This design was run with modified .lib files in place of the original ASAP7 PDK's. Gate delays, capacitances and power were changed (see the excerpt below), so these are not the results of the original ASAP7. The PDK's .lef, .gds and wire RC files are unchanged.

<file path="config.mk">
export PLATFORM = asap7
export DESIGN_NAME = stack_sequencer
export DESIGN_NICKNAME = d
export VERILOG_FILES = /design/src/rtl/stack_pkg.sv /design/src/rtl/stack_alu.sv /design/src/rtl/stack_sequencer.sv
export SDC_FILE = /design/constraint.sdc
export NUM_CORES = 1
export LEC_CHECK = 0
export ABC_AREA = 1
export ABC_CLOCK_PERIOD_IN_PS = 1330
export BC_NLDM_LIB_FILES = /design/modified/asap7sc7p5t_AO_RVT_FF_nldm_211120.lib /design/modified/asap7sc7p5t_INVBUF_RVT_FF_nldm_220122.lib /design/modified/asap7sc7p5t_OA_RVT_FF_nldm_211120.lib /design/modified/asap7sc7p5t_SIMPLE_RVT_FF_nldm_211120.lib /design/modified/asap7sc7p5t_SEQ_RVT_FF_nldm_220123.lib
export BUFFER_PORTS_ARGS = -buffer_cell BUFx2_ASAP7_75t_R
export CORE_ASPECT_RATIO = 1.25
export CORE_MARGIN = 1.5
export CORE_UTILIZATION = 35
export CORNER = BC
export DETAILED_ROUTE_END_ITERATION = 10
export PLACE_DENSITY = 0.63
export SLEW_MARGIN = 20
export SYNTH_ARGS = -nofsm -noshare
export SYNTH_HDL_FRONTEND = slang
export SYNTH_SLANG_ARGS = --single-unit
</file>
<file path="constraint.sdc">
# times in ps, capacitances in fF
create_clock -name clk -period 1330 [get_ports clk]
set_input_delay 399 -clock clk [delete_from_list [all_inputs] [get_ports clk]]
set_output_delay 399 -clock clk [all_outputs]
set_load 2 [all_outputs]
</file>
<file path="src/rtl/stack_pkg.sv">
// Shared types and default widths for the stack sequencer.
//   op_t    : stack operation encoding presented on op_code
//   state_t : sequencer phase (IDLE -> RD -> WB)
package stack_pkg;

   localparam int unsigned DEF_DATA_W = 8;
   localparam int unsigned DEF_ADDR_W = 3;

   typedef enum logic [2:0] {
      NOP  = 3'd0,
      PUSH = 3'd1,
      POP  = 3'd2,
      DUP  = 3'd3,
      SWAP = 3'd4,
      ADD  = 3'd5,
      SUB  = 3'd6,
      CLR  = 3'd7
   } op_t;

   typedef enum logic [1:0] {
      IDLE = 2'd0,
      RD   = 2'd1,
      WB   = 2'd2
   } state_t;

endpackage

</file>
<file path="src/rtl/stack_alu.sv">
// Stack datapath: computes the regfile write values and the new top-of-stack
// for one op, given the top (t), next-on-stack (s) and the PUSH immediate.
//   op       : operation being committed
//   t, s     : regfile read data for TOS / NOS
//   imm      : PUSH operand
//   result_a : write-port A data
//   result_b : write-port B data (only used by SWAP)
//   new_top  : top value after the op, assuming the stack is non-empty
module stack_alu
   import stack_pkg::*;
#(
   parameter int unsigned DATA_W = DEF_DATA_W
) (
   input  op_t               op,
   input  logic [DATA_W-1:0] t,
   input  logic [DATA_W-1:0] s,
   input  logic [DATA_W-1:0] imm,
   output logic [DATA_W-1:0] result_a,
   output logic [DATA_W-1:0] result_b,
   output logic [DATA_W-1:0] new_top
);

   // Result selection per op; arithmetic wraps at DATA_W bits.
   always_comb begin
      result_a = '0;
      result_b = t;
      new_top  = '0;
      case (op)
         PUSH: begin
            result_a = imm;
            new_top  = imm;
         end
         POP: new_top = s;
         DUP: begin
            result_a = t;
            new_top  = t;
         end
         SWAP: begin
            result_a = s;
            new_top  = s;
         end
         ADD: begin
            result_a = s + t;
            new_top  = s + t;
         end
         SUB: begin
            result_a = s - t;
            new_top  = s - t;
         end
         default: begin
            result_a = '0;
            new_top  = '0;
         end
      endcase
   end

endmodule

</file>
<file path="src/rtl/stack_sequencer.sv">
// Stack sequencer: owns the stack pointer and turns accepted stack ops into
// 2R/2W register-file traffic. Every op runs IDLE -> RD -> WB.
//   clk, rst             : clock, async active-high reset
//   op_valid/op_ready    : op handshake (ready only in IDLE)
//   op_code, op_imm      : operation and PUSH operand
//   re_sel_a/b           : regfile read selects (TOS / NOS), driven during RD
//   re_data_a/b          : regfile read data, valid in WB
//   wr_sel_a/b, wr_en_a/b: regfile write selects/strobes, active in WB
//   wr_data_a/b          : regfile write data
//   tos, depth, ovf, unf : top value, entry count, sticky status flags
module stack_sequencer
   import stack_pkg::*;
#(
   parameter int unsigned DATA_W = DEF_DATA_W,
   parameter int unsigned ADDR_W = DEF_ADDR_W
) (
   input  logic              clk,
   input  logic              rst,
   input  logic              op_valid,
   output logic              op_ready,
   input  op_t               op_code,
   input  logic [DATA_W-1:0] op_imm,
   output logic [ADDR_W-1:0] re_sel_a,
   output logic [ADDR_W-1:0] re_sel_b,
   input  logic [DATA_W-1:0] re_data_a,
   input  logic [DATA_W-1:0] re_data_b,
   output logic [ADDR_W-1:0] wr_sel_a,
   output logic [ADDR_W-1:0] wr_sel_b,
   output logic [DATA_W-1:0] wr_data_a,
   output logic [DATA_W-1:0] wr_data_b,
   output logic              wr_en_a,
   output logic              wr_en_b,
   output logic [DATA_W-1:0] tos,
   output logic [ADDR_W:0]   depth,
   output logic              ovf,
   output logic              unf
);

   localparam int unsigned SP_W    = ADDR_W + 1;
   localparam logic [SP_W-1:0] DEPTH_V = SP_W'(2 ** ADDR_W);

   state_t            state;
   op_t               op_q;
   logic [DATA_W-1:0] imm_q;
   logic [SP_W-1:0]   sp;

   logic [ADDR_W-1:0] sp_lo;
   logic [ADDR_W-1:0] sp_m1;
   logic [ADDR_W-1:0] sp_m2;
   logic              ovf_hit;
   logic              unf_hit;
   logic              guard;
   logic [SP_W-1:0]   sp_next;
   logic [DATA_W-1:0] alu_a;
   logic [DATA_W-1:0] alu_b;
   logic [DATA_W-1:0] alu_top;

   assign depth = sp;

   // Regfile indices relative to the stack pointer, wrapping mod DEPTH.
   assign sp_lo = ADDR_W'(sp);
   assign sp_m1 = ADDR_W'(sp - SP_W'(1));
   assign sp_m2 = ADDR_W'(sp - SP_W'(2));

   // Guard and next-sp depend only on the latched op and sp, both stable
   // through RD and WB, so they serve both the write-enable and commit edges.
   always_comb begin
      ovf_hit = 1'b0;
      unf_hit = 1'b0;
      sp_next = sp;
      case (op_q)
         PUSH: begin
            ovf_hit = (sp == DEPTH_V);
            sp_next = sp + SP_W'(1);
         end
         POP: begin
            unf_hit = (sp == '0);
            sp_next = sp - SP_W'(1);
         end
         DUP: begin
            ovf_hit = (sp == DEPTH_V);
            unf_hit = (sp == '0);
            sp_next = sp + SP_W'(1);
         end
         SWAP: unf_hit = (sp < SP_W'(2));
         ADD, SUB: begin
            unf_hit = (sp < SP_W'(2));
            sp_next = sp - SP_W'(1);
         end
         CLR: sp_next = '0;
         default: sp_next = sp;
      endcase
      guard = ovf_hit | unf_hit;
   end

   stack_alu #(.DATA_W(DATA_W)) u_alu (
      .op       (op_q),
      .t        (re_data_a),
      .s        (re_data_b),
      .imm      (imm_q),
      .result_a (alu_a),
      .result_b (alu_b),
      .new_top  (alu_top)
   );

   // Write data depends on read data that only arrives in WB, so it is a
   // direct function of the ALU result, held at zero outside an active write.
   assign wr_data_a = (state == WB && wr_en_a) ? alu_a : '0;
   assign wr_data_b = (state == WB && wr_en_b) ? alu_b : '0;

   // Sequencer: latch on accept, issue reads in RD, write/commit in WB.
   always_ff @(posedge clk or posedge rst) begin
      if (rst) begin
         state    <= IDLE;
         op_q     <= NOP;
         imm_q    <= '0;
         sp       <= '0;
         op_ready <= 1'b1;
         re_sel_a <= '0;
         re_sel_b <= '0;
         wr_sel_a <= '0;
         wr_sel_b <= '0;
         wr_en_a  <= 1'b0;
         wr_en_b  <= 1'b0;
         tos      <= '0;
         ovf      <= 1'b0;
         unf      <= 1'b0;
      end else begin
         case (state)
            IDLE: begin
               if (op_valid) begin
                  op_q     <= op_code;
                  imm_q    <= op_imm;
                  re_sel_a <= sp_m1;
                  re_sel_b <= sp_m2;
                  op_ready <= 1'b0;
                  state    <= RD;
               end
            end
            RD: begin
               state <= WB;
               if (!guard) begin
                  case (op_q)
                     PUSH, DUP: begin
                        wr_en_a  <= 1'b1;
                        wr_sel_a <= sp_lo;
                     end
                     SWAP: begin
                        wr_en_a  <= 1'b1;
                        wr_sel_a <= sp_m1;
                        wr_en_b  <= 1'b1;
                        wr_sel_b <= sp_m2;
                     end
                     ADD, SUB: begin
                        wr_en_a  <= 1'b1;
                        wr_sel_a <= sp_m2;
                     end
                     default: begin
                        wr_en_a <= 1'b0;
                        wr_en_b <= 1'b0;
                     end
                  endcase
               end
            end
            WB: begin
               state    <= IDLE;
               op_ready <= 1'b1;
               wr_en_a  <= 1'b0;
               wr_en_b  <= 1'b0;
               if (op_q == CLR) begin
                  sp  <= '0;
                  tos <= '0;
                  ovf <= 1'b0;
                  unf <= 1'b0;
               end else if (guard) begin
                  ovf <= ovf | ovf_hit;
                  unf <= unf | unf_hit;
               end else if (op_q != NOP) begin
                  sp  <= sp_next;
                  tos <= (sp_next == '0) ? '0 : alu_top;
               end
            end
            default: begin
               state    <= IDLE;
               op_ready <= 1'b1;
            end
         endcase
      end
   end

endmodule

</file>
<file path="asap7_excerpts/config.mk">
# Excerpt of asap7/config.mk
# A value set with ?= is a default, which the design's own settings replace.
export DONT_USE_CELLS          = *x1p*_ASAP7* *xp*_ASAP7*
export DONT_USE_CELLS          += SDF* ICG*
export MIN_ROUTING_LAYER       ?= M2
export MIN_CLK_ROUTING_LAYER   ?= M4
export MAX_ROUTING_LAYER       ?= M7
</file>
<file path="asap7_excerpts/tech.lef">
# Excerpt of asap7/lef/asap7_tech_1x_201209.lef
LAYER M2
  TYPE ROUTING ;
  DIRECTION HORIZONTAL ;
  WIDTH 0.018 ;
  PITCH 0.045 0.036 ;
END M2
LAYER M3
  TYPE ROUTING ;
  DIRECTION VERTICAL ;
  PITCH 0.036 ;
  WIDTH 0.018 ;
END M3
LAYER M4
  TYPE ROUTING ;
  DIRECTION HORIZONTAL ;
  PITCH 0.048 ;
  WIDTH 0.024 ;
END M4
LAYER M5
  TYPE ROUTING ;
  DIRECTION VERTICAL ;
  PITCH 0.048 ;
  WIDTH 0.024 ;
END M5
LAYER M6
  TYPE ROUTING ;
  DIRECTION HORIZONTAL ;
  PITCH 0.064 ;
  WIDTH 0.032 ;
END M6
LAYER M7
  TYPE ROUTING ;
  DIRECTION VERTICAL ;
  PITCH 0.064 ;
  WIDTH 0.032 ;
  TYPE ROUTING ;
  DIRECTION VERTICAL ;
END M7
# Excerpt of asap7/lef/asap7sc7p5t_28_R_1x_220121a.lef
SITE asap7sc7p5t
  CLASS CORE ;
  SIZE 0.054 BY 0.270 ;
END asap7sc7p5t
</file>
<file path="asap7_excerpts/setRC.tcl">
# Excerpt of asap7/setRC.tcl
# kohm/um and fF/um, for estimates until the routed wires are extracted.
set_layer_rc -layer M2 -resistance 4.62311E-02 -capacitance 1.84542E-01
set_layer_rc -layer M3 -resistance 3.63251E-02 -capacitance 1.53955E-01
set_layer_rc -layer M4 -resistance 2.03083E-02 -capacitance 1.89434E-01
set_layer_rc -layer M5 -resistance 1.93005E-02 -capacitance 1.71593E-01
set_layer_rc -layer M6 -resistance 1.18619E-02 -capacitance 1.76146E-01
set_layer_rc -layer M7 -resistance 1.25311E-02 -capacitance 1.47030E-01
set_wire_rc -signal -resistance 3.23151E-02 -capacitance 1.73323E-01
set_wire_rc -clock -resistance 5.13971E-02 -capacitance 1.44549E-01
</file>
<file path="asap7_excerpts/modified/cells.lib">
/* modified .lib (not the original values) */
/* Excerpt of the modified library that the flow read. Cells: for some kinds of gate, the type with
   the most total area after synthesis of the first run. It also covers part of the worst setup path
   after synthesis of the first run. Some of that path's arcs have their delay table, with only the
   index points near the path's slews and loads. Of an arc's conditions, only those that set its
   delay on the path are kept. The other tables are samples, cut to their first index points. Units
   and nominal conditions, the same in each file, are given once. Other cells, attributes and tables
   are omitted. */
/* /design/modified/asap7sc7p5t_AO_RVT_FF_nldm_211120.lib (modified) */
library (asap7sc7p5t_AO_RVT_FF_nldm_211120) {
  delay_model : table_lookup;
  capacitive_load_unit (1,ff);
  leakage_power_unit : "1pW";
  time_unit : "1ps";
  voltage_unit : "1V";
  input_threshold_pct_fall : 50;
  input_threshold_pct_rise : 50;
  nom_voltage : 0.77;
  output_threshold_pct_fall : 50;
  output_threshold_pct_rise : 50;
  slew_lower_threshold_pct_fall : 10;
  slew_lower_threshold_pct_rise : 10;
  slew_upper_threshold_pct_fall : 90;
  slew_upper_threshold_pct_rise : 90;
  lu_table_template (delay_template_7x7_x1) {
    variable_1 : input_net_transition;
    variable_2 : total_output_net_capacitance;
  }
  cell (AO21x1_ASAP7_75t_R) {
    area : 0.08748;
    leakage_power () {
      value : 132.044;
    }
    pin (Y) {
      direction : output;
      function : "(A1 * A2) + (B)";
      timing () {
        related_pin : "A1";
        timing_sense : positive_unate;
        timing_type : combinational;
        cell_rise (delay_template_7x7_x1) {
          index_1 ("5, 10, 20");
          index_2 ("0.72, 1.44");
          values ( \
            "18.9505, 22.4464", \
            "20.2998, 23.8015", \
            "22.5339, 26.0996" \
          );
        }
      }
    }
    pin (A1) {
      direction : input;
      capacitance : 0.663409;
      rise_capacitance : 0.663409;
      fall_capacitance : 0.654409;
    }
    pin (A2) {
      direction : input;
      capacitance : 0.678565;
      rise_capacitance : 0.678565;
      fall_capacitance : 0.678381;
    }
    pin (B) {
      direction : input;
      capacitance : 0.678875;
      rise_capacitance : 0.670695;
      fall_capacitance : 0.678875;
    }
  }
}
/* /design/modified/asap7sc7p5t_INVBUF_RVT_FF_nldm_220122.lib (modified) */
library (asap7sc7p5t_INVBUF_RVT_FF_nldm_211120) {
  lu_table_template (delay_template_7x7_x1) {
    variable_1 : input_net_transition;
    variable_2 : total_output_net_capacitance;
  }
  power_lut_template (power_template_7x7_x1) {
    variable_1 : input_transition_time;
    variable_2 : total_output_net_capacitance;
  }
  cell (BUFx2_ASAP7_75t_R) {
    area : 0.0729;
    leakage_power () {
      value : 115.682;
    }
    pin (Y) {
      direction : output;
      function : "A";
      timing () {
        related_pin : "A";
        timing_sense : positive_unate;
        timing_type : combinational;
        cell_fall (delay_template_7x7_x1) {
          index_1 ("5, 10");
          index_2 ("2.88, 5.76, 11.52");
          values ( \
            "27.4657, 34.181, 46.3989", \
            "30.3514, 37.0151, 49.2293" \
          );
        }
      }
    }
    pin (A) {
      direction : input;
      capacitance : 0.519338;
      rise_capacitance : 0.519338;
      fall_capacitance : 0.519035;
    }
  }
  cell (INVx1_ASAP7_75t_R) {
    area : 0.04374;
    leakage_power () {
      value : 55.7737;
    }
    pin (Y) {
      direction : output;
      function : "!A";
      timing () {
        related_pin : "A";
        timing_sense : negative_unate;
        timing_type : combinational;
        cell_fall (delay_template_7x7_x1) {
          index_1 ("10, 20");
          index_2 ("1.44, 2.88");
          values ( \
            "9.76215, 13.9847", \
            "12.497, 17.6614" \
          );
        }
      }
      internal_power () {
        related_pin : "A";
        rise_power (power_template_7x7_x1) {
          index_1 ("5, 10");
          index_2 ("0.72, 1.44");
          values ( \
            "0.121769, 0.125411", \
            "0.117243, 0.119434" \
          );
        }
      }
    }
    pin (A) {
      direction : input;
      capacitance : 0.786273;
      rise_capacitance : 0.78623;
      fall_capacitance : 0.786273;
    }
  }
}
/* /design/modified/asap7sc7p5t_OA_RVT_FF_nldm_211120.lib (modified) */
library (asap7sc7p5t_OA_RVT_FF_nldm_211120) {
  lu_table_template (delay_template_7x7_x1) {
    variable_1 : input_net_transition;
    variable_2 : total_output_net_capacitance;
  }
  power_lut_template (power_template_7x7_x1) {
    variable_1 : input_transition_time;
    variable_2 : total_output_net_capacitance;
  }
  cell (OAI21x1_ASAP7_75t_R) {
    area : 0.11664;
    leakage_power () {
      value : 134.615;
    }
    pin (Y) {
      direction : output;
      function : "(!A1 * !A2) + (!B)";
      timing () {
        related_pin : "A2";
        timing_sense : negative_unate;
        timing_type : combinational;
        cell_fall (delay_template_7x7_x1) {
          index_1 ("10, 20, 40");
          index_2 ("0.72, 1.44, 2.88");
          values ( \
            "7.74388, 9.48517, 12.7036", \
            "9.20212, 11.1696, 14.7027", \
            "11.1852, 13.6157, 17.7966" \
          );
        }
      }
      internal_power () {
        related_pin : "B";
        when : "(!A1 * A2)";
        rise_power (power_template_7x7_x1) {
          index_1 ("5, 10, 20");
          index_2 ("0.72, 1.44");
          values ( \
            "0.457298, 0.46614", \
            "0.446704, 0.45204", \
            "0.44683, 0.45088" \
          );
        }
      }
    }
    pin (A1) {
      direction : input;
      capacitance : 1.11529;
      rise_capacitance : 1.11529;
      fall_capacitance : 1.10243;
    }
    pin (A2) {
      direction : input;
      capacitance : 0.971028;
      rise_capacitance : 0.969849;
      fall_capacitance : 0.971028;
    }
    pin (B) {
      direction : input;
      capacitance : 1.241;
      rise_capacitance : 1.24044;
      fall_capacitance : 1.241;
    }
  }
}
/* /design/modified/asap7sc7p5t_SIMPLE_RVT_FF_nldm_211120.lib (modified) */
library (asap7sc7p5t_SIMPLE_RVT_FF_nldm_250407) {
  lu_table_template (delay_template_7x7) {
    variable_1 : input_net_transition;
    variable_2 : total_output_net_capacitance;
  }
  cell (AND2x2_ASAP7_75t_R) {
    area : 0.08748;
    pin (Y) {
      direction : output;
      function : "(A * B)";
      timing () {
        related_pin : "A";
        timing_sense : positive_unate;
        timing_type : combinational;
        cell_fall (delay_template_7x7) {
          index_1 ("20, 40");
          index_2 ("1.44, 2.88, 5.76");
          values ( \
            "32.1014, 35.7584, 41.9855", \
            "40.6322, 44.4505, 50.8132" \
          );
        }
      }
    }
    pin (A) {
      direction : input;
      capacitance : 0.650356;
      rise_capacitance : 0.650356;
      fall_capacitance : 0.637371;
    }
    pin (B) {
      direction : input;
      capacitance : 0.663563;
      rise_capacitance : 0.66256;
      fall_capacitance : 0.663563;
    }
  }
  cell (AND3x1_ASAP7_75t_R) {
    area : 0.08748;
    cell_leakage_power : 72.2202;
    leakage_power () {
      value : 72.2202;
    }
    pin (Y) {
      direction : output;
      function : "(A * B * C)";
    }
    pin (A) {
      direction : input;
      capacitance : 0.75132;
      rise_capacitance : 0.750285;
      fall_capacitance : 0.75132;
    }
    pin (B) {
      direction : input;
      capacitance : 0.704314;
      rise_capacitance : 0.704314;
      fall_capacitance : 0.691467;
    }
    pin (C) {
      direction : input;
      capacitance : 0.74223;
      rise_capacitance : 0.74223;
      fall_capacitance : 0.7285;
    }
  }
  cell (FAx1_ASAP7_75t_R) {
    area : 0.20412;
    cell_leakage_power : 200.693;
    leakage_power () {
      value : 200.693;
    }
    pin (CON) {
      direction : output;
      function : "(!A * !B) + (!A * !CI) + (!B * !CI)";
      timing () {
        related_pin : "CI";
        timing_sense : negative_unate;
        timing_type : combinational;
        when : "(!A * B)";
        cell_rise (delay_template_7x7) {
          index_1 ("10, 20");
          index_2 ("1.44, 2.88, 5.76");
          values ( \
            "30.4682, 42.8216, 67.0938", \
            "35.4322, 47.7984, 72.1592" \
          );
        }
      }
    }
    pin (SN) {
      direction : output;
      function : "(A * B * !CI) + (A * !B * CI) + (!A * B * CI) + (!A * !B * !CI)";
    }
    pin (A) {
      direction : input;
      capacitance : 1.71636;
      rise_capacitance : 1.71636;
      fall_capacitance : 1.71478;
    }
    pin (B) {
      direction : input;
      capacitance : 1.88326;
      rise_capacitance : 1.88052;
      fall_capacitance : 1.88326;
    }
    pin (CI) {
      direction : input;
      capacitance : 1.38708;
      rise_capacitance : 1.38519;
      fall_capacitance : 1.38708;
    }
  }
  cell (NAND2x1_ASAP7_75t_R) {
    area : 0.08748;
    cell_leakage_power : 81.0553;
    leakage_power () {
      value : 81.0553;
    }
    pin (Y) {
      direction : output;
      function : "(!A) + (!B)";
      timing () {
        related_pin : "A";
        timing_sense : negative_unate;
        timing_type : combinational;
        cell_rise (delay_template_7x7) {
          index_1 ("5, 10, 20");
          index_2 ("0.72, 1.44");
          values ( \
            "15.4323, 19.4168", \
            "18.694, 22.7023", \
            "24.4657, 29.2349" \
          );
        }
      }
    }
    pin (A) {
      direction : input;
      capacitance : 1.19767;
      rise_capacitance : 1.19767;
      fall_capacitance : 1.16029;
    }
    pin (B) {
      direction : input;
      capacitance : 1.19941;
      rise_capacitance : 1.19762;
      fall_capacitance : 1.19941;
    }
  }
  cell (NOR2x1_ASAP7_75t_R) {
    area : 0.08748;
    cell_leakage_power : 80.2776;
    leakage_power () {
      value : 80.2776;
    }
    pin (Y) {
      direction : output;
      function : "(!A * !B)";
      timing () {
        related_pin : "A";
        timing_sense : negative_unate;
        timing_type : combinational;
        cell_fall (delay_template_7x7) {
          index_1 ("40, 80, 160");
          index_2 ("0.72, 1.44, 2.88");
          values ( \
            "22.3172, 27.157, 35.173", \
            "29.0797, 35.2973, 45.8807", \
            "38.3785, 46.4124, 60.1358" \
          );
        }
      }
    }
    pin (A) {
      direction : input;
      capacitance : 1.27464;
      rise_capacitance : 1.23172;
      fall_capacitance : 1.27464;
    }
    pin (B) {
      direction : input;
      capacitance : 1.2919;
      rise_capacitance : 1.2919;
      fall_capacitance : 1.28961;
    }
  }
  cell (OR2x2_ASAP7_75t_R) {
    area : 0.08748;
    cell_leakage_power : 177.286;
    leakage_power () {
      value : 177.286;
    }
    pin (Y) {
      direction : output;
      function : "(A) + (B)";
      timing () {
        related_pin : "A";
        timing_sense : positive_unate;
        timing_type : combinational;
        cell_rise (delay_template_7x7) {
          index_1 ("5, 10, 20");
          index_2 ("1.44, 2.88, 5.76");
          values ( \
            "24.8536, 28.9519, 36.1765", \
            "27.5693, 31.6569, 38.8949", \
            "32.6875, 36.7749, 43.9938" \
          );
        }
      }
    }
    pin (A) {
      direction : input;
      capacitance : 0.48226;
      rise_capacitance : 0.471669;
      fall_capacitance : 0.48226;
    }
    pin (B) {
      direction : input;
      capacitance : 0.480515;
      rise_capacitance : 0.480515;
      fall_capacitance : 0.480036;
    }
  }
  cell (TIEHIx1_ASAP7_75t_R) {
    area : 0.04374;
    cell_leakage_power : 0.977276;
    leakage_power () {
      value : 0.977276;
    }
    pin (H) {
      direction : output;
      function : "1";
    }
  }
  cell (XOR2x2_ASAP7_75t_R) {
    area : 0.16038;
    cell_leakage_power : 304.4;
    leakage_power () {
      value : 304.4;
    }
    pin (Y) {
      direction : output;
      function : "(A * !B) + (!A * B)";
      timing () {
        related_pin : "A";
        timing_sense : non_unate;
        timing_type : combinational;
        cell_rise (delay_template_7x7) {
          index_1 ("10, 20");
          index_2 ("1.44, 2.88, 5.76");
          values ( \
            "26.4595, 29.2484, 33.9873", \
            "29.208, 31.9992, 36.7411" \
          );
        }
      }
    }
    pin (A) {
      direction : input;
      capacitance : 1.03566;
      rise_capacitance : 0.955468;
      fall_capacitance : 1.03566;
    }
    pin (B) {
      direction : input;
      capacitance : 1.12501;
      rise_capacitance : 1.12501;
      fall_capacitance : 1.11821;
    }
  }
}
/* /design/modified/asap7sc7p5t_SEQ_RVT_FF_nldm_220123.lib (modified) */
library (asap7sc7p5t_SEQ_RVT_FF_nldm_220123) {
  lu_table_template (delay_template_7x7) {
    variable_1 : input_net_transition;
    variable_2 : total_output_net_capacitance;
  }
  power_lut_template (passive_power_template_7x1) {
    variable_1 : input_transition_time;
  }
  cell (DFFASRHQNx1_ASAP7_75t_R) {
    area : 0.37908;
    leakage_power () {
      value : 196.391;
    }
    pin (QN) {
      direction : output;
      function : "IQN";
      timing () {
        related_pin : "CLK";
        timing_sense : non_unate;
        timing_type : rising_edge;
        cell_rise (delay_template_7x7) {
          index_1 ("5, 10, 20");
          index_2 ("0.72, 1.44, 2.88");
          values ( \
            "66.1296, 72.4517, 82.8867", \
            "68.8416, 75.1818, 85.6218", \
            "73.6886, 80.0295, 90.4686" \
          );
        }
      }
    }
    pin (CLK) {
      direction : input;
      capacitance : 0.493089;
      rise_capacitance : 0.493089;
      fall_capacitance : 0.492899;
      internal_power () {
        when : "(!D * !RESETN * !SETN * !QN)";
        rise_power (passive_power_template_7x1) {
          index_1 ("5, 10, 20");
          values ( \
            "0.32112, 0.316474, 0.311973" \
          );
        }
      }
    }
    pin (D) {
      direction : input;
      capacitance : 0.61096;
      rise_capacitance : 0.61096;
      fall_capacitance : 0.608101;
    }
    pin (RESETN) {
      direction : input;
      capacitance : 0.786851;
      rise_capacitance : 0.786851;
      fall_capacitance : 0.784297;
    }
    pin (SETN) {
      direction : input;
      capacitance : 1.14117;
      rise_capacitance : 1.13887;
      fall_capacitance : 1.14117;
    }
    ff (IQN,IQNN) {
      clear : "!SETN";
      clocked_on : "CLK";
      next_state : "!D";
      preset : "!RESETN";
    }
  }
}
</file>
The following results are with the modified .lib, not the original.
### The excerpt's cells in the synthesized netlist of the first run

Cells by type:

| cell type | count | area (µm²) |
|---|---|---|
| DFFASRHQNx1 | 42 | 15.921 |
| OAI21x1 | 45 | 5.249 |
| INVx1 | 90 | 3.937 |
| AO21x1 | 43 | 3.762 |
| XOR2x2 | 19 | 3.047 |
| NOR2x1 | 29 | 2.537 |
| NAND2x1 | 24 | 2.100 |
| AND3x1 | 18 | 1.575 |
| BUFx2 | 21 | 1.531 |
| AND2x2 | 10 | 0.875 |
| FAx1 | 2 | 0.408 |
| OR2x2 | 2 | 0.175 |
| TIEHIx1 | 1 | 0.044 |
| types not in the excerpt (22) | 80 | 10.308 |
| all cells | 426 | 51.467 |

### Worst setup path after synthesis of the first run, arc by arc

Ideal clock, no wire load.

| launch | value |
|---|---|
| kind | input to output |
| input arrival | 399.0 ps |

Arc by arc:

| cell type | arc | edge in and out | input transition (ps) | fanout | load capacitance (fF) | arc delay (ps) |
|---|---|---|---|---|---|---|
| BUFx2 | A to Y | fall to fall | 0.0 | 6 | 5.44 | 30.6 |
| AND2x2 | A to Y | fall to fall | 29.0 | 1 | 1.39 | 35.8 |
| FAx1 | CI to CON | fall to rise | 12.6 | 2 | 2.36 | 39.6 |
| NOR2x1 | A to Y | rise to fall | 68.3 | 1 | 1.10 | 30.2 |
| OAI21x1 | A1 to Y | fall to rise | 34.2 | 2 | 1.93 | 20.4 |
| OAI21x1 | A2 to Y | rise to fall | 25.3 | 1 | 1.04 | 10.6 |
| XOR2x2 | A to Y | fall to rise | 13.1 | 1 | 1.06 | 26.6 |
| OAI22x1 | A1 to Y | rise to fall | 8.5 | 2 | 2.07 | 12.2 |
| OAI21x1 | A2 to Y | fall to rise | 25.4 | 1 | 0.79 | 12.7 |
| INVx1 | A to Y | rise to fall | 15.0 | 1 | 2.00 | 13.0 |

| end of the path | value |
|---|---|
| arrival | 630.7 ps |
| data required time | 931.0 ps |
| path slack | 300.3 ps |

The following results are with the modified .lib, not the original.
==> key figures, run 1 <==
Synth
  • Sequential fraction of the synthesis area: 0.3093
  • Synth unique cells: 35
  • Synth top area share: 0.3093
  • Flops & latches, synth: 42
  • Synth Cell Area: 51.47 µm²
  • Largest area contributor in the netlist: DFFASRHQNx1
  • Ys Warns: 1
  • Synth top area cells: DFFASRHQNx1 31%, OAI21x1 10%, INVx1 7.6%
  • Count leader, synth: INVx1
  • Syn_area_per_cell: 0.1208 µm²
  • Synth async-reset ratio: 1.000
  • Synth Flop Type: DFFASRHQNx1
  • Post-synth top cells: 90 x INVx1, 45 x OAI21x1, 43 x AO21x1
  • Synth Instances: 426

Power and ir drop
  • Pwr dens: 4513 nW/µm²
  • Peak supply drop: 0.001413 V
  • Pleak: 43.42 nW

Floorplan
  • Initial Util: 0.3602
  • DIE WIDTH: 13.85 µm
  • I/O pin total: 75
  • # rows: 49
  • Die Ht: 16.56 µm
  • Core Area: 142.9 µm²
  • Die area: 229.3 µm²

Timing
  • Slew @ Worst Pin: 191.0 ps
  • Tmin final: 1077 ps
  • Final TNS setup: 0 ps
  • RSZ-0062 raised after global routing: no
  • # setup viols final: 0
  • Slew HR: 0.4030
  • Hold_ws: 63.57 ps
  • Fin. max-slew vios: 0
  • Final Cycle Share: 0.8101
  • Final hold violation count: 0
  • Clk_skew: 5.109 ps
  • F_max: 0.9281 GHz
  • PnR worst setup slack: 252.5 ps

Drt
  • DR vias/cell: 6.132
  • Vias: 3802
  • Wl on M2: 450 µm
  • Routed WL: 1.171 mm
  • ANT nets after route: 0
  • DRC viols: 0
  • Initial DRC count: 106
  • Drt wl/cell: 1.889 µm
  • M4 routed WL: 103 µm
  • M3 WL: 575 µm
  • First-pass detailed-route iteration total: 3

Critical path
  • Cell mode on critical path: OAI21x1
  • Crit end category: primary output
  • CP Launch Type: input port
  • Critical path type: input port to primary output
  • Worst path slowest cell: FAx1
  • CP max FO: 5
  • WP data arrival: 678 ps
  • Delay of the slowest critical-path stage: 42 ps
  • Worst path required time: 931 ps
  • Crit-path cells: BUFx2 > INVx1 > NOR2x1 > FAx1 > AND2x2 > OAI21x1 > OAI21x1 > XOR2x2 > OAI22x1 > OAI21x1 > INVx1 > BUFx2

Clocking
  • CTS Hold Buffers Added: 0
  • CTS buffer count: 5
  • Clk pin slew, worst setup/hold paths: 34 ps
  • Count of cells resized by post-cts repair: 0
  • # Post-CTS Setup Buffers: 0
  • Clock root cell: BUFx4
  • Clock Tree Buf Depth: 2
  • Worst skew pair latency: 79 ps
  • H-tree Lvls: 2
  • CTS tree: built
  • CTS Sinks: 42

Finish
  • Layout Cells excl Fill: 620
  • Fin nets: 553
  • Area grow syn2layout: 16.32%
  • Fraction of final layout cells sized beyond drive strength 1: 0.2874
  • Fillers: 770
  • # diodes: 0

Global routing
  • Pin count of the biggest net entering global routing: 43
  • Global-route wire length before repair: 1.862 mm
  • Tot GR Track Use: 0.06181
  • Vias in the first global route: 3612
  • GR Overflow Total: 0

Place
  • Dpl cells: 612
  • Routability cong.: 0.5405
  • Pre-CTS setup slack: 253.6 ps
  • Post-detail-place hpwl: 957.4 µm
  • I/O Buffers: 74

Worst hold path
  • HP Class: flip-flop to flip-flop

Run status
  • Outcome: finished clean

Flow run
  • Max Cap Violations: 0
## state kept, by name, indices dropped and copies added (netlist names)
name	count
state	2
op_ready	1
wr_sel_a	3
depth	4
re_sel_a	3
wr_en_a	1
tos	8
imm_q	8
ovf	1
op_q	3
wr_en_b	1
unf	1
wr_sel_b	3
re_sel_b	3
## routing by layer
layer  part of all wire  GRT usage
M7                    0          0
M2                 0.38     0.1370
M5                0.035    0.01724
M6                    0          0
M3                 0.49     0.1259
M4                0.088    0.01957
## stage by stage
stage	power [mW]	area [µm²]	utilization
after detailed placement	0.2469	59.12	0.4138
final	0.2702	59.87	0.4190
after global placement	0.2458	59.12	0.4138
after CTS	0.2723	59.87	0.4190
after global routing	0.2825	59.87	0.4190
after floorplan	0.2182	53.26	-
## path summary, 6_finish.rpt
kind / from / to / slack (ps) / depth (start not counted)
min reg2reg: wr_en_a$_DFFE_PP0P_ / wr_en_a$_DFFE_PP0P_ / 64 / 1
max: re_data_a[0] / wr_data_a[6] / 253 / 12
min in group asynchronous: rst / op_q[0]$_DFFE_PP0P_ / 354 / 3
min: wr_en_a$_DFFE_PP0P_ / wr_en_a$_DFFE_PP0P_ / 64 / 1
max reg2reg: op_q[0]$_DFFE_PP0P_ / tos[4]$_DFFE_PP0P_ / 835 / 8
max in group asynchronous: rst / op_ready$_DFFE_PP1P_ / 873 / 3
## cell families after synthesis
logic type               Yosys count  share of synthesized area
AO/OA/AOI/OAI                    137                     0.2977
XOR/XNOR                          27                    0.08414
other                              1                  0.0008499
AND/OR/NAND/NOR                   92                     0.1657
buffers and inverters            125                     0.1343
adder cells (fa/ha/maj)            2                   0.007932
flip-flops                        42                     0.3093
## area by class of cell
class                           instances  area [µm²]  area share
Timing Repair Buffer                   75       5.482     0.09157
Sequential cell                        42       15.92      0.2660
Clock inverter                          3      0.2333    0.003897
Clock buffer                            5      0.5103    0.008524
Multi-Input combinational cell        258       28.61      0.4778
Inverter                               97       4.418     0.07379
Tap cell                               98       2.858     0.04774
Tie cell                               42       1.837     0.03069
## layout by cell type (no fill, tap or decap), drive strengths merged
master / n
INV: 100
OA21: 13
OAI22: 13
XNOR2: 8
AO21: 44
AO22: 11
NOR3: 3
AOI211: 2
AND5: 1
NAND2: 26
OAI21: 45
NOR2: 31
TIEHI: 42
AOI21: 5
XOR2: 19
AO32: 1
AND3: 18
OA221: 1
OR3: 1
DFFASRHQN: 42
AO221: 1
BUF: 80
FA: 2
OA211: 1
OR2: 2
AND2: 10
## worst max-delay path: cells and delay by family
family          cells  cell delay (ps)
buf+inv             4               90
simple gates        2               67
compound gates      4               51
fa+ha+maj           1               42
xor+xnor            1               28
## where the power goes
part | leakage (nW) | internal [mW] | total [mW] | switching, mW
sequential | 4.91 | 0.0670 | 0.0880 | 0.0210
clock | 0.785 | 0.00866 | 0.0260 | 0.0174
combinational | 37.7 | 0.0655 | 0.156 | 0.0907
total | 43.4 | 0.141 | 0.270 | 0.129
Power figures use the tool's default switching activity.
==> run 2: changes to the inputs <==
Settings changed: ABC_CLOCK_PERIOD_IN_PS 1330 to 1010.
Clock period 1330 ps to 1010 ps, I/O delays scaled along.
The following results are with the modified .lib, not the original.
==> key figures, run 2 (synthesis results as in run 1) <==
Worst hold path
  • Min-delay src: wr_en_a$_DFFE_PP0P_
  • WHS Path Cells: 1
  • WHS Endpoint: wr_en_a$_DFFE_PP0P_
  • HP Class: flip-flop to flip-flop

Floorplan
  • Die Ht: 16.56 µm
  • Initial Util: 0.3602
  • DIE WIDTH: 13.85 µm
  • Die area: 229.3 µm²
  • I/O pin total: 75
  • # rows: 49
  • Core Area: 142.9 µm²

Timing
  • Final Cycle Share: 0.8767
  • Slew HR: 0.4077
  • Fin. max-slew vios: 0
  • Tmin final: 885.4 ps
  • Slew @ Worst Pin: 189.5 ps
  • F_max: 1.129 GHz
  • Final hold violation count: 0
  • RSZ-0062 raised after global routing: no
  • Final TNS setup: 0 ps
  • # setup viols final: 0
  • Clk_skew: 6.716 ps

Drt
  • Routed WL: 1.162 mm
  • First-pass detailed-route iteration total: 2
  • Vias: 3811
  • Initial DRC count: 133
  • Drt wl/cell: 1.874 µm
  • ANT nets after route: 0
  • DR vias/cell: 6.147
  • DRC viols: 0

Place
  • Dpl cells: 612
  • I/O Buffers: 74
  • Routability cong.: 0.5405
  • Post-detail-place hpwl: 950.2 µm

Critical path
  • Worst reg2reg path depth: 8
  • FF-to-FF End: tos[4]$_DFFE_PP0P_
  • Worst path required time: 707 ps
  • RR Startpoint: op_q[0]$_DFFE_PP0P_
  • Cell mode on critical path: OAI21x1
  • Crit end category: primary output
  • CP max FO: 5
  • Delay of the slowest critical-path stage: 41 ps
  • WP data arrival: 582 ps
  • Critical path type: input port to primary output
  • Crit path max-delay family: buffers and inverters
  • FF-to-FF setup slack: 513 ps
  • CP startpoint: re_data_a[0]
  • Crit-path cells: BUFx2 > INVx1 > NOR2x1 > FAx1 > AND2x2 > OAI21x1 > OAI21x1 > XOR2x2 > OAI22x1 > OAI21x1 > INVx1 > BUFx2
  • WP buf/inv: 4
  • Worst path slowest cell: FAx1
  • CP Launch Type: input port

Power and ir drop
  • Pwr dens: 6089 nW/µm²
  • Peak supply drop: 0.001932 V
  • Pleak: 44.04 nW

Global routing
  • Tot GR Track Use: 0.06122
  • Pin count of the biggest net entering global routing: 43
  • Vias in the first global route: 3637
  • Global-route wire length before repair: 1.857 mm
  • GR Overflow Total: 0

Clocking
  • Clock root cell: BUFx4
  • CTS Hold Buffers Added: 0
  • Clock Tree Buf Depth: 2
  • CTS Sinks: 42
  • CTS buffer count: 5
  • # Post-CTS Setup Buffers: 0
  • Count of cells resized by post-cts repair: 0
  • Worst skew pair latency: 80 ps
  • CTS tree: built
  • Clk pin slew, worst setup/hold paths: 36 ps
  • H-tree Lvls: 2

Finish
  • # diodes: 0
  • Most frequent cells in the layout: 90 x INVx1, 74 x BUFx2, 45 x OAI21x1
  • Reg area: 15.92 µm²
  • Area grow syn2layout: 17.54%
  • Area of the multi-input gates: 28.61 µm²
  • Fin nets: 553
  • Fraction of final layout cells sized beyond drive strength 1: 0.2874
  • Commonest non-fill, non-tap cell in the layout: INVx1
  • Layout Cells excl Fill: 620
  • Fillers: 760

Run status
  • Outcome: finished clean

Flow run
  • Max Cap Violations: 0
## run 2: changes by cell type in the layout (fill, tap and decap cells not counted), sizes merged
| cell | delta |
|---|---|
| INV | -2 |
| BUF | +1 |
| CKINVDC | +1 |
## run 2: area by class of cell
type	instances	area share
Clock buffer	6	0.01567
Clock inverter	2	0.006990
Inverter	97	0.07303
Multi-Input combinational cell	258	0.4729
Sequential cell	42	0.2632
Tap cell	98	0.04724
Tie cell	42	0.03037
Timing Repair Buffer	75	0.09062
## run 2: per-stage QoR
step | worst slack, ps | hold slack [ps] | instance area, µm² | total power [mW] | utilization
2_1_floorplan | 172.3 | 62.39 | 53.26 | 0.2873 | -
3_3_place_gp | 129.7 | 64.08 | 59.12 | 0.3237 | 0.4138
3_5_place_dp | 125.8 | 65.00 | 59.12 | 0.3250 | 0.4138
4_1_cts | 125.5 | 63.78 | 60.49 | 0.3712 | 0.4234
5_1_grt | 116.0 | 65.38 | 60.49 | 0.3844 | 0.4234
6_report | 124.6 | 63.51 | 60.49 | 0.3684 | 0.4234
## run 2: how the worst max path moves through the flow
stage	endpoint	slack [ps]	depth (start not counted)
6_report	wr_data_a[6]	125	12
5_1_grt	wr_data_a[6]	116	12
4_1_cts	wr_data_a[6]	125	12
3_5_place_dp	wr_data_a[6]	126	12
3_3_place_gp	wr_data_a[6]	130	12
2_1_floorplan	wr_data_a[6]	172	10
## run 2: per-layer routing
metal  vias to the layer above  routed length (µm)  GRT usage
M7                           -                   0          0
M6                           0                   0          0
M5                           0                  42    0.01724
M4                          38                 107    0.01872
M3                         209                 562     0.1249
M2                        2073                 448     0.1360
M1                        1491                   -          -
## run 2: report_power, final
| group | internal (mW) | switching (mW) |
|---|---|---|
| clock network | 0.0225 | 0.0244 |
| registers | 0.0882 | 0.0277 |
| logic | 0.0862 | 0.119 |
==> run 3: changes to the inputs <==
Settings changed: SYNTH_HIERARCHICAL from default to 1, SYNTH_MINIMUM_KEEP_SIZE from default to 0.
The following results are with the modified .lib, not the original.
==> key figures, run 3 <==
Run status
  • Outcome: finished clean

Floorplan
  • # rows: 52
  • Core Area: 161.5 µm²
  • I/O pin total: 75
  • Die Ht: 17.42 µm
  • Initial Util: 0.3604
  • DIE WIDTH: 14.53 µm
  • Die area: 253.2 µm²

Timing
  • Clk_skew: 3.523 ps
  • Final Cycle Share: 0.9287
  • RSZ-0062 raised after global routing: no
  • Slew @ Worst Pin: 191.9 ps
  • Final TNS setup: 0 ps
  • Fin. max-slew vios: 0
  • # setup viols final: 0
  • Final hold violation count: 0
  • F_max: 1.066 GHz
  • Tmin final: 938.0 ps
  • Slew HR: 0.4002

Place
  • Dpl cells: 687
  • Routability cong.: 0.5289
  • Post-detail-place hpwl: 1.070 mm
  • Placed Area: 65.62 µm²
  • I/O Buffers: 74

Finish
  • Layout Cells excl Fill: 695
  • Fin nets: 622
  • Most frequent cells in the layout: 96 x INVx1, 93 x OAI21x1, 75 x BUFx2
  • # diodes: 0
  • Layout Utilization: 0.4111
  • Fraction of final layout cells sized beyond drive strength 1: 0.2724
  • Fin area: 66.38 µm²
  • Commonest non-fill, non-tap cell in the layout: INVx1
  • Area grow syn2layout: 14.05%

Power and ir drop
  • Clk network pwr share: 0.083
  • Comb pwr share: 0.635
  • Pwr Total: 0.3921 mW
  • Sw Ratio: 0.5185
  • P_int: 0.1887 mW
  • Switching Power: 0.2033 mW
  • Pleak: 47.91 nW
  • Peak supply drop: 0.001324 V
  • Pwr dens: 5906 nW/µm²
  • Sequential power share: 0.282

Drt
  • Drt wl/cell: 1.855 µm
  • Routed WL: 1.289 mm
  • First-pass detailed-route iteration total: 3
  • DRC viols: 0
  • DR vias/cell: 6.098
  • Vias: 4238
  • ANT nets after route: 0
  • Initial DRC count: 100

Global routing
  • Vias in the first global route: 4066
  • GR Overflow Total: 0
  • Global-route wire length before repair: 2.073 mm
  • Tot GR Track Use: 0.06250
  • Pin count of the biggest net entering global routing: 43

Synth
  • XOR/XNOR Fraction of Synth Area: 0.06613
  • Syn_area_per_cell: 0.1178 µm²
  • Post-synthesis compound-gate area fraction: 0.3026
  • Synth Cell Area: 58.20 µm²
  • Largest family of logic cells by synthesized area: compound AO/OA/AOI/OAI gates
  • Post-synthesis adder-cell area fraction: 0.007014
  • Ys Warns: 33
  • Simple-Gate Fraction of Synth Area: 0.2029
  • Post-synth top cells: 96 x INVx1, 93 x OAI21x1, 48 x NOR2x1
  • Synth Instances: 494
  • Synth top area share: 0.2735
  • Synth top area cells: DFFASRHQNx1 27%, OAI21x1 19%, INVx1 7.2%
  • Synth async-reset ratio: 1.000
  • Synth unique cells: 37
  • Count leader, synth: INVx1
  • Synth Flop Type: DFFASRHQNx1
  • Flops & latches, synth: 42
  • Largest area contributor in the netlist: DFFASRHQNx1
  • Sequential fraction of the synthesis area: 0.2735

Clocking
  • Clock Tree Buf Depth: 2
  • CTS Sinks: 42
  • CTS Hold Buffers Added: 0
  • Clock root cell: BUFx4
  • Worst skew pair latency: 76 ps
  • CTS buffer count: 5
  • # Post-CTS Setup Buffers: 0
  • Clk pin slew, worst setup/hold paths: 31 ps
  • CTS tree: built
  • Count of cells resized by post-cts repair: 0
  • H-tree Lvls: 2

Flow run
  • Max Cap Violations: 0

Critical path
  • WP data arrival: 635 ps
  • Worst path slowest cell: FAx1
  • Delay of the slowest critical-path stage: 89 ps
  • Worst reg2reg path depth: 11
  • CP Launch Type: input port
  • FF-to-FF End: tos[5]$_DFFE_PP0P_
  • Worst path required time: 707 ps
  • CP max FO: 5
  • RR Startpoint: op_q[0]$_DFFE_PP0P_
  • Critical path type: input port to primary output
  • Crit-path cells: BUFx2 > INVx1 > NOR2x1 > FAx1 > NAND2x1 > AND4x1 > OAI21x1 > AND3x1 > BUFx2
  • Crit end category: primary output
  • Cell mode on critical path: BUFx2
  • FF-to-FF setup slack: 591 ps

Worst hold path
  • Min-delay src: wr_en_b$_DFFE_PP0P_
  • WHS Endpoint: wr_en_b$_DFFE_PP0P_
  • WHS Path Cells: 1
  • HP Class: flip-flop to flip-flop
## run 3: cell count changes in the layout (fill, tap and decap cells not counted), sizes merged, moves of 3 or more
cell   previous run  this run
XOR2             19        16
INV              98       118
OAI22            13         5
OAI21            45        93
OA21             13         5
AND3             18        29
AO21             44        35
AO22             11         6
NOR2             31        53
## run 3: cell type report
class	count	area (µm²)
Tie cell	42	1.837
Fill cell	891	95.11
Sequential cell	42	15.92
Inverter	117	5.584
Timing Repair Buffer	76	5.570
Multi-Input combinational cell	306	33.68
Clock inverter	1	0.05832
Clock buffer	7	0.6998
Tap cell	104	3.033
## run 3: routing by layer
layer  track usage  up-vias  routed length (µm)
M1               -     1689                   -
M2          0.1322     2318                 496
M3          0.1339      177                 657
M4         0.01903       50                  85
M5         0.01655        4                  49
M6               0        0                   0
M7               0        -                   0
## run 3: cell families (layout without fill, tap and decap cells)
| logic type | after synthesis | count (layout) |
|---|---|---|
| fa+ha+maj | 2 | 2 |
| compound gates | 155 | 155 |
| other cells | 1 | 42 |
| buf+inv | 145 | 201 |
| simple gates | 125 | 125 |
| xor+xnor | 24 | 24 |
| flops | 42 | 42 |
## run 3: how the worst max path moves through the flow
stage            startpoint           end
2_1_floorplan  re_data_a[0]  wr_data_a[1]
3_3_place_gp   re_data_a[0]  wr_data_a[1]
3_5_place_dp   re_data_a[0]  wr_data_a[1]
4_1_cts        re_data_a[0]  wr_data_a[1]
5_1_grt        re_data_a[0]  wr_data_a[1]
6_report       re_data_a[0]  wr_data_a[1]
## run 3: stage by stage
step / hold slack, ps / worst slack (ps)
finish: 65.58 / 72.00
floorplan: 62.68 / 162.0
global route: 67.36 / 63.91
detailed placement: 67.28 / 75.14
CTS: 67.05 / 73.97
global placement: 65.44 / 83.16
## run 3: power by group through the flow
stage | clock, mW | combinational [mW] | sequential, mW
final | 0.0327 | 0.249 | 0.111
after global routing | 0.0356 | 0.264 | 0.112
after floorplan | 0 | 0.222 | 0.0996
after CTS | 0.0337 | 0.252 | 0.111
after global placement | 0 | 0.249 | 0.112
after detailed placement | 0 | 0.251 | 0.113
## run 3: worst max-delay path, delay by kind of cell
| kind | cells | cell delay [ps] |
|---|---|---|
| and+or+nand+nor | 4 | 142 |
| adders and majority gates | 1 | 89 |
| buffers and inverters | 3 | 87 |
| AOI/OAI and AO/OA | 1 | 13 |
